[src/rtl/alu_pkg.sv]
// Shared ALU encodings: operation codes and the sequencer state enum.
package alu_pkg;

    typedef enum logic [1:0] {
        OP_ADD  = 2'b00,
        OP_SUB  = 2'b01,
        OP_ADDC = 2'b10,
        OP_ACC  = 2'b11
    } op_e;

    typedef enum logic {
        ST_IDLE = 1'b0,
        ST_BUSY = 1'b1
    } state_e;

endpackage

[src/rtl/addsub_seq_controller_if.sv]
// Input-bus / result-path bundle of the serial add/sub controller.
interface addsub_seq_controller_if #(
    parameter int unsigned WIDTH = 16
) ();

    logic [WIDTH-1:0] in;
    logic             store_a;
    logic             start;
    logic [1:0]       op;
    logic             cin;
    logic             busy;
    logic             out_valid;
    logic [WIDTH-1:0] out;
    logic             cout;
    logic             ovf;
    logic             zero;

    modport master (
        output in, store_a, start, op, cin,
        input  busy, out_valid, out, cout, ovf, zero
    );

    modport slave (
        input  in, store_a, start, op, cin,
        output busy, out_valid, out, cout, ovf, zero
    );

endinterface

[src/rtl/addsub_chunk.sv]
// Combinational W-bit adder slice with carry in and carry out.
module addsub_chunk #(
    parameter int unsigned W = 4
) (
    input  logic [W-1:0] a,
    input  logic [W-1:0] b,
    input  logic         cin,
    output logic [W-1:0] sum_c,
    output logic         cout_c
);

    logic [W:0] total;

    assign total  = (W+1)'(a) + (W+1)'(b) + (W+1)'(cin);
    assign sum_c  = total[W-1:0];
    assign cout_c = total[W];

endmodule

[src/rtl/addsub_seq_controller.sv]
// Serial ADD/SUB/ADDC/ACC unit: A register, B from the shared bus, CHUNK bits per
// clock, registered result and flags behind a busy/out_valid handshake.
module addsub_seq_controller
    import alu_pkg::*;
#(
    parameter int unsigned WIDTH = 16,
    parameter int unsigned CHUNK = 4
) (
    input  logic                    clk,
    input  logic                    rst_n,
    addsub_seq_controller_if.slave  bus
);

    localparam int unsigned NCH = WIDTH / CHUNK;
    localparam int unsigned IW  = (NCH > 1) ? $clog2(NCH) : 1;

    if ((WIDTH % CHUNK) != 0 || WIDTH < 2 || CHUNK < 1) begin : g_bad_param
        $error("addsub_seq_controller: WIDTH must be >= 2 and a multiple of CHUNK");
    end

    state_e           state_q, state_d;
    op_e              op_q, op_d;
    logic [WIDTH-1:0] a_q, a_d;
    logic [WIDTH-1:0] b_q, b_d;
    logic [WIDTH-1:0] work_q, work_d;
    logic [WIDTH-1:0] out_q, out_d;
    logic [IW-1:0]    idx_q, idx_d;
    logic             carry_q, carry_d;
    logic             cout_q, cout_d;
    logic             ovf_q, ovf_d;
    logic             zero_q, zero_d;
    logic             busy_q, busy_d;
    logic             valid_q, valid_d;

    // Chunk selection: shift the active chunk down to bit 0.
    logic [31:0]      base;
    logic [WIDTH-1:0] a_sh, b_sh;
    logic [CHUNK-1:0] a_ch, b_ch, sum_ch;
    logic             cout_ch;
    logic [WIDTH-1:0] ins_mask, ins_val, work_nx;

    assign base = 32'(idx_q) * CHUNK;
    assign a_sh = a_q >> base;
    assign b_sh = b_q >> base;
    assign a_ch = a_sh[CHUNK-1:0];
    assign b_ch = b_sh[CHUNK-1:0];

    addsub_chunk #(
        .W (CHUNK)
    ) u_chunk (
        .a      (a_ch),
        .b      (b_ch),
        .cin    (carry_q),
        .sum_c  (sum_ch),
        .cout_c (cout_ch)
    );

    // Working sum with the current chunk merged in.
    assign ins_mask = WIDTH'({CHUNK{1'b1}}) << base;
    assign ins_val  = WIDTH'(sum_ch) << base;
    assign work_nx  = (work_q & ~ins_mask) | ins_val;

    // Next-state and next-output logic.
    always_comb begin
        state_d = state_q;
        op_d    = op_q;
        a_d     = a_q;
        b_d     = b_q;
        work_d  = work_q;
        out_d   = out_q;
        idx_d   = idx_q;
        carry_d = carry_q;
        cout_d  = cout_q;
        ovf_d   = ovf_q;
        zero_d  = zero_q;
        busy_d  = busy_q;
        valid_d = 1'b0;

        unique case (state_q)
            ST_IDLE: begin
                if (bus.store_a) begin
                    a_d = bus.in;
                end else if (bus.start) begin
                    op_d    = op_e'(bus.op);
                    b_d     = (op_e'(bus.op) == OP_SUB) ? ~bus.in : bus.in;
                    unique case (op_e'(bus.op))
                        OP_SUB:  carry_d = 1'b1;
                        OP_ADDC: carry_d = bus.cin;
                        default: carry_d = 1'b0;
                    endcase
                    idx_d   = '0;
                    work_d  = '0;
                    busy_d  = 1'b1;
                    state_d = ST_BUSY;
                end
            end
            ST_BUSY: begin
                work_d  = work_nx;
                carry_d = cout_ch;
                if (idx_q == IW'(NCH - 1)) begin
                    state_d = ST_IDLE;
                    busy_d  = 1'b0;
                    valid_d = 1'b1;
                    out_d   = work_nx;
                    cout_d  = cout_ch;
                    ovf_d   = (a_q[WIDTH-1] == b_q[WIDTH-1]) &&
                              (work_nx[WIDTH-1] != a_q[WIDTH-1]);
                    zero_d  = (work_nx == '0);
                    if (op_q == OP_ACC) begin
                        a_d = work_nx;
                    end
                end else begin
                    idx_d = idx_q + 1'b1;
                end
            end
            default: state_d = ST_IDLE;
        endcase
    end

    always_ff @(posedge clk or negedge rst_n) begin
        if (!rst_n) begin
            state_q <= ST_IDLE;
            op_q    <= OP_ADD;
            a_q     <= '0;
            b_q     <= '0;
            work_q  <= '0;
            out_q   <= '0;
            idx_q   <= '0;
            carry_q <= 1'b0;
            cout_q  <= 1'b0;
            ovf_q   <= 1'b0;
            zero_q  <= 1'b0;
            busy_q  <= 1'b0;
            valid_q <= 1'b0;
        end else begin
            state_q <= state_d;
            op_q    <= op_d;
            a_q     <= a_d;
            b_q     <= b_d;
            work_q  <= work_d;
            out_q   <= out_d;
            idx_q   <= idx_d;
            carry_q <= carry_d;
            cout_q  <= cout_d;
            ovf_q   <= ovf_d;
            zero_q  <= zero_d;
            busy_q  <= busy_d;
            valid_q <= valid_d;
        end
    end

    assign bus.busy      = busy_q;
    assign bus.out_valid = valid_q;
    assign bus.out       = out_q;
    assign bus.cout      = cout_q;
    assign bus.ovf       = ovf_q;
    assign bus.zero      = zero_q;

endmodule

[src/flat_wrapper.sv]
// flat-port wrapper written by rule: the top's interface ports become plain ports
module addsub_seq_controller_flat import alu_pkg::*;
#(
    parameter int unsigned WIDTH = 16,
    parameter int unsigned CHUNK = 4
)
  (clk, rst_n, bus_in, bus_store_a, bus_start, bus_op, bus_cin, bus_busy, bus_out_valid, bus_out, bus_cout, bus_ovf, bus_zero);
  addsub_seq_controller_if #(.WIDTH(WIDTH)) bus_i ();
  input  logic clk;
  input  logic rst_n;
  input wire logic [$bits(bus_i.in)-1:0] bus_in;
  input wire logic [$bits(bus_i.store_a)-1:0] bus_store_a;
  input wire logic [$bits(bus_i.start)-1:0] bus_start;
  input wire logic [$bits(bus_i.op)-1:0] bus_op;
  input wire logic [$bits(bus_i.cin)-1:0] bus_cin;
  output wire logic [$bits(bus_i.busy)-1:0] bus_busy;
  output wire logic [$bits(bus_i.out_valid)-1:0] bus_out_valid;
  output wire logic [$bits(bus_i.out)-1:0] bus_out;
  output wire logic [$bits(bus_i.cout)-1:0] bus_cout;
  output wire logic [$bits(bus_i.ovf)-1:0] bus_ovf;
  output wire logic [$bits(bus_i.zero)-1:0] bus_zero;
  assign bus_i.in = bus_in;
  assign bus_i.store_a = bus_store_a;
  assign bus_i.start = bus_start;
  assign bus_i.op = bus_op;
  assign bus_i.cin = bus_cin;
  assign bus_busy = bus_i.busy;
  assign bus_out_valid = bus_i.out_valid;
  assign bus_out = bus_i.out;
  assign bus_cout = bus_i.cout;
  assign bus_ovf = bus_i.ovf;
  assign bus_zero = bus_i.zero;
  addsub_seq_controller #(.WIDTH(WIDTH), .CHUNK(CHUNK)) u_core (.clk(clk), .rst_n(rst_n), .bus(bus_i));
endmodule
[config.mk]
export PLATFORM = ihp-sg13g2
export DESIGN_NAME = addsub_seq_controller_flat
export DESIGN_NICKNAME = d
export VERILOG_FILES = /design/src/rtl/alu_pkg.sv /design/src/rtl/addsub_seq_controller_if.sv /design/src/rtl/addsub_chunk.sv /design/src/rtl/addsub_seq_controller.sv /design/src/flat_wrapper.sv
export SDC_FILE = /design/constraint.sdc
export NUM_CORES = 1
export LEC_CHECK = 0
export ABC_AREA = 1
export BUFFER_PORTS_ARGS = -buffer_cell sg13g2_buf_2
export CORE_AREA = 18 18 150 153
export DETAILED_ROUTE_END_ITERATION = 8
export DIE_AREA = 0 0 168 171
export PLACE_DENSITY = 0.59
export SKIP_CTS_REPAIR_TIMING = 1
export SYNTH_ARGS = -nofsm -noshare
export SYNTH_HDL_FRONTEND = slang
export SYNTH_HIERARCHICAL = 1
export SYNTH_SLANG_ARGS = --single-unit
[constraint.sdc]
create_clock -name clk -period 2.1 [get_ports clk]
set_input_delay 0.105 -clock clk [delete_from_list [all_inputs] [get_ports clk]]
set_output_delay 0.105 -clock clk [all_outputs]
set_load 0.03 [all_outputs]
== After elaboration in Yosys (flattened, before gate mapping) ==
Index checks and enable logic that the tools add are counted.

* Output and inout bits: 21
* Flip-flop bits (word level): 75

* Eq/ne operators: 12
* Reduce and logical (&&, ||, !) cells: 8
* Muxes and demuxes: 26
* Bitwise operators: 6
* $add $sub $neg: 3
* Shift-type cells: 4

{| class="wikitable"
|+ Operators with widths
! kind !! count
|-
| 16-bit 2-to-1 mux || 6
|-
| 16-bit case mux with 2 select lines || 2
|-
| 16-bit NOT || 2
|-
| 16-bit by 4-bit >> shifter with 4-bit output || 2
|-
| 16-bit AND || 1
|-
| 16-bit zero test || 1
|-
| 16-bit OR || 1
|-
| 4-bit by 4-bit left shift with 16-bit output || 1
|-
| 4-bit by 4-bit left shift with 16-bit output (first input constant) || 1
|-
| 2-bit != test (second input constant) || 6
|-
| 3-bit AND reduction || 4
|-
| 1-bit 2-to-1 mux || 10
|-
| 1-bit case mux with 2 select lines || 4
|-
| 2-bit == test (second input constant) || 3
|-
| 2-bit 2-to-1 mux || 3
|-
| 4-bit by 4-bit adder with 5-bit output || 1
|-
| 5-bit by 1-bit adder with 5-bit output || 1
|-
| 2-bit case mux with 2 select lines || 1
|-
| 2-bit AND reduction || 2
|-
| 2-bit by 1-bit adder with 2-bit output (second input constant) || 1
|-
| 2-bit by 1-bit == test with 1-bit output (second input constant) || 1
|-
| 1-bit NOT || 2
|-
| 1-bit == test || 1
|-
| 1-bit logical AND || 1
|-
| 1-bit != test || 1
|}

== Logic depth before layout (Yosys ltp) ==
* Depth in word-level cells: 8
* Mapped depth: 21

== Cells and area by module ==
The synthesis kept the hierarchy.

{| class="wikitable"
|+ Modules (own cells, without submodules)
! module !! instances !! cells each !! area an instance (µm²)
|-
| addsub_seq_controller || 1 || 413 || 6,538.5
|-
| addsub_chunk || 1 || 24 || 239.5
|}

== Worst setup path after synthesis ==
OpenSTA, ideal clock, no wires.

* Kind: register -> register
* Start point: register u_core.idx_q[0]
* End point: register u_core.zero_q, in the netlist u_core/bus.zero
* Path slack: 0.370 ns
* Cell stages (with the launch flop): 21
* Arrival time: 1.613 ns
* Path buffers: 1
* Required time: 1.983 ns
* Path through: dfrbpq_1 buf_4 inv_1 nand2_1 inv_1 a22oi_1 nand2_1 nor2_2 o21ai_1 nand2_1 nand2_2 nand2_2 nand3_1 nand2_1 nand3_1 nand2_1 nor2_1 nand2_1 nor2_1 nand3_1 nand2_1

* Cells in the longest elaborated chain, start to end: 6
* Elaborated cells between the ends (all ways): 12
* Classes of those cells: add/sub: 2; eq/ne: 1; shift: 4; bitwise: 3; reduce/logical: 2

{| class="wikitable"
|+ RTL lines
! element !! line !! text
|-
| start, declared || addsub_seq_controller.sv:27 || <nowiki>logic [IW-1:0] idx_q, idx_d;</nowiki>
|-
| start signal, assigned || addsub_seq_controller.sv:142 || <nowiki>idx_q <= idx_d;</nowiki>
|-
| 16-bit by 4-bit >> shifter with 4-bit output || addsub_seq_controller.sv:43 || <nowiki>assign a_sh = a_q >> base;</nowiki>
|-
| via u_core.a_sh[0] || addsub_seq_controller.sv:37 || <nowiki>logic [WIDTH-1:0] a_sh, b_sh;</nowiki>
|-
| 4-bit by 4-bit adder with 5-bit output || addsub_chunk.sv:14 || <nowiki>assign total = (W+1)'(a) + (W+1)'(b) + (W+1)'(cin);</nowiki>
|-
| 5-bit by 1-bit adder with 5-bit output || addsub_chunk.sv:14 ||
|-
| via u_core.sum_ch[3] || addsub_seq_controller.sv:38 || <nowiki>logic [CHUNK-1:0] a_ch, b_ch, sum_ch;</nowiki>
|-
| 4-bit by 4-bit left shift with 16-bit output || addsub_seq_controller.sv:60 || <nowiki>assign ins_val = WIDTH'(sum_ch) << base;</nowiki>
|-
| 16-bit OR || addsub_seq_controller.sv:61 || <nowiki>assign work_nx = (work_q & ~ins_mask) | ins_val;</nowiki>
|-
| 16-bit zero test || addsub_seq_controller.sv:108 || <nowiki>zero_d = (work_nx == '0);</nowiki>
|-
| end signal, assigned || addsub_seq_controller.sv:146 || <nowiki>zero_q <= zero_d;</nowiki>
|-
| end, declared || addsub_seq_controller.sv:31 || <nowiki>logic zero_q, zero_d;</nowiki>
|}

The timed path passes the listed nets, and every way through them passes these cells.
A chain may end at the register's enable or synchronous reset.

== Final worst setup path ==
* Start point: register u_core.idx_q[0]
* End point: register u_core.zero_q, in the netlist u_core/bus.zero

* Cells in the longest elaborated chain, start to end: 6
* Elaborated cells between the ends (all ways): 12
* Classes of those cells: add/sub: 2; eq/ne: 1; shift: 4; bitwise: 3; reduce/logical: 2

{| class="wikitable"
|+ RTL lines
! element !! line !! text
|-
| 16-bit by 4-bit >> shifter with 4-bit output || addsub_seq_controller.sv:44 || <nowiki>assign b_sh = b_q >> base;</nowiki>
|-
| via u_core.b_sh[0] || addsub_seq_controller.sv:37 ||
|-
| 4-bit by 4-bit adder with 5-bit output || addsub_chunk.sv:14 ||
|-
| 5-bit by 1-bit adder with 5-bit output || addsub_chunk.sv:14 ||
|-
| via u_core.sum_ch[3] || addsub_seq_controller.sv:38 ||
|-
| 4-bit by 4-bit left shift with 16-bit output || addsub_seq_controller.sv:60 ||
|-
| 16-bit OR || addsub_seq_controller.sv:61 ||
|-
| 16-bit zero test || addsub_seq_controller.sv:108 ||
|}

The timed path passes the listed nets, and every way through them passes these cells.

==> run metrics <==
violated checks=max-fanout violations; FF/Latch Area=3670 um^2; Metal3 Use GR=10.4%; first-pass GRT wire length=21200 um; CP max FO=8; area of the multi-input gates=2690 um^2; compound-cell area share of the yosys netlist=14.6%; Vias=3221; Simple-Gate Fraction of Synth Area=19.2%; max cap viols=0; syn_area_per_cell=15.5 um^2; FILL cells=1086; initial core utilization=39.0%; GP Congestion=0.484; largest net degree at the start of global routing=17; Clock Tree Root=buf_4; antenna violations before repair=0; Die Y=171 um; Well-Tap Cells=0; Max Buffers Root-to-Sink=2; Placed Area=7340 um^2; FMAX=0.508 GHz; Design Area, Final=7850 um^2; Mapped Area=6780 um^2; Clk pin slew, worst setup/hold paths=0.03 ns; R2R Path Start=u_core/idx_q[0]; crit start category=register; share of cells above drive strength 1=14.4%; CP required=2.32 ns; post-DP HPWL=10700 um; Die Width=168 um; I/O pins=44; std cell rows=35; CP Capture Type=register; GR Util All Layers=6.67%; wl on Metal2=7290 um; # placed instances=508; Seq/Total Area, Yosys=54.2%; arrival time at the worst endpoint=2.19 ns; routed wire length=13500 um; antenna-violating nets left=0; # diodes=0; outcome=complete, but fails checks; Non-Filler Instances=535; NumNets Final=555; RSZ-0062 raised after global routing=no; Total Negative Setup Slacks=0 ns; DRT iter0 DRCs=205; Top Usage Layer GRT=Metal2; Slew Limit Fails=0; largest family of logic cells by synthesized area=simple AND/OR/NAND/NOR gates; mux contribution to synthesized area=1.07%; Clk Latency, worst-skew pair=0.33 ns; vias per cell=6.02; Detailed Routing Iterations Pass 1=4; Metal2 usage=17.1%; clock skew=0.00694 ns; CTS H-tree depth=4; clock sinks=75; Relative slew margins=87.9%; die area=28700 um^2; Cells after Synth=437; Fin. Hold Viols=0; Worst Setup SP=u_core/idx_q[0]; XOR/XNOR Fraction of Synth Area=4.71%; max-fanout violation count=1; synth warn=5; Avg WL per Cell=25.2 um; Hold Path Class=in -> reg; vias in the first global route=3346; Num CTS Buffers=17; Metal4 Resource Use GR=0%; Final Cycle Share=93.8%; Yosys reg bits=75; critical path class=reg -> reg; CTS tree=done; Area Growth Syn to Fin=15.8%; hold path startpoint=bus_in[13]; Worst Tran Pin Value=0.304 ns; WL Metal3=5900 um; DRC Markers=0; Syn Nets=460; gr ovfl total=0; Metal4 WL=280 um; Cell variety after synth=25; Port Buffers=43; Finish-stage setup viols=0; clock period minus worst slack=1.97 ns; core area=17400 um^2
## logic make-up after synthesis
family	Yosys count
buffers and inverters	61
xor gates and xnor gates	22
and+or+nand+nor	169
DFF	75
muxes	4
AOI/OAI and AO/OA	106
## placed cells by master, fill, tap and decap left out, types with 2 or more instances in the layout
master         count
nand2_1           82
dfrbpq_1          75
nor2_1            53
buf_2             48
o21ai_1           45
a21oi_1           45
buf_1             43
inv_1             42
xor2_1            19
buf_8             16
a22oi_1           15
nand3_1           15
nand2_2            6
dlygate4sd3_1      5
nor3_1             5
mux2_1             4
inv_2              3
xnor2_1            3
nor2b_1            3
nor2_2             2
## synth_stat cells (all sizes together)
library cell  count  area share, %
nor2b             3           0.40
xnor2             3           0.64
nand3b            1           0.19
o21ai            45            6.0
buf              20            2.7
a21oi            45            6.0
nor2             55            6.0
a21o              1           0.19
nand4             1           0.16
inv              41            3.5
nand2b            1           0.13
a22oi            15            2.4
mux2              4            1.1
nand2            88            9.7
nor3              5           0.67
dfrbpq           75             54
xor2             19            4.1
nand3            15            2.0
## registers in the layout, indices dropped and copies added, names as in the netlist
register and cells:
u_core/bus.out 16, u_core/bus.ovf 1, u_core/op_q 2, u_core/idx_q 2, u_core/a_q 16, u_core/state_q 1, u_core/bus.zero 1, u_core/bus.cout 1
u_core/bus.out_valid 1, u_core/carry_q 1, u_core/work_q 16, u_core/bus.busy 1, u_core/b_q 16
## final timing paths
kind | cells after the start | slack (ns) | end
setup / recovery | 20 | 0.13 | u_core/bus.zero
hold / removal | 3 | 0.009 | u_core/b_q[13]
setup reg to reg | 20 | 0.13 | u_core/bus.zero
hold reg to reg | 2 | 0.29 | u_core/b_q[2]
max in group asynchronous | 5 | 1.04 | u_core/a_q[9]
min in group asynchronous | 2 | 0.38 | u_core/state_q
## stage by stage
| step | setup WS [ns] | util (%) | hold WS, ns |
|---|---|---|---|
| finish | 0.131 | 45.1 | 0.00899 |
| CTS | 0.186 | 44.6 | -0.0479 |
| global route | 0.00343 | 45.1 | 0.00102 |
| detailed placement | 0.206 | 42.2 | 0.282 |
| floorplan | 0.370 | - | 0.202 |
| global placement | 0.279 | 42.2 | 0.278 |
## critical path, stage by stage, from the launching register on
cell and delay, ns:
dfrbpq_1 0.26, inv_1 0.07, nand2_1 0.05, inv_1 0.13, a22oi_1 0.11, nand2_1 0.11
nor2_2 0.08, o21ai_1 0.09, nand2_1 0.06, nand2_2 0.06, nand2_2 0.04, nand2_2 0.05
nand2_1 0.04, nand2_1 0.12, nand3_1 0.10, nand2_1 0.08, nor2_1 0.13, nand2_1 0.07
nor2b_1 0.07, nand3_1 0.09, nand2_1 0.04
## per-layer routing
layer	share of wire, %	vias up
Metal2	54	1489
Metal1	-	1681
Metal3	44	49
Metal5	0.15	-
Metal4	2.1	2
## layout make-up
| cell class | count | share of cell area, % |
|---|---|---|
| Timing Repair Buffer | 96 | 10.6 |
| Clock inverter | 5 | 0.347 |
| Clock buffer | 17 | 4.99 |
| Sequential cell | 75 | 46.8 |
| Inverter | 41 | 2.98 |
| Multi-Input combinational cell | 301 | 34.3 |
Power is left out: the tool's default activity adds up to more than one toggle a clock period on the data nets, which glitch-free logic cannot reach.
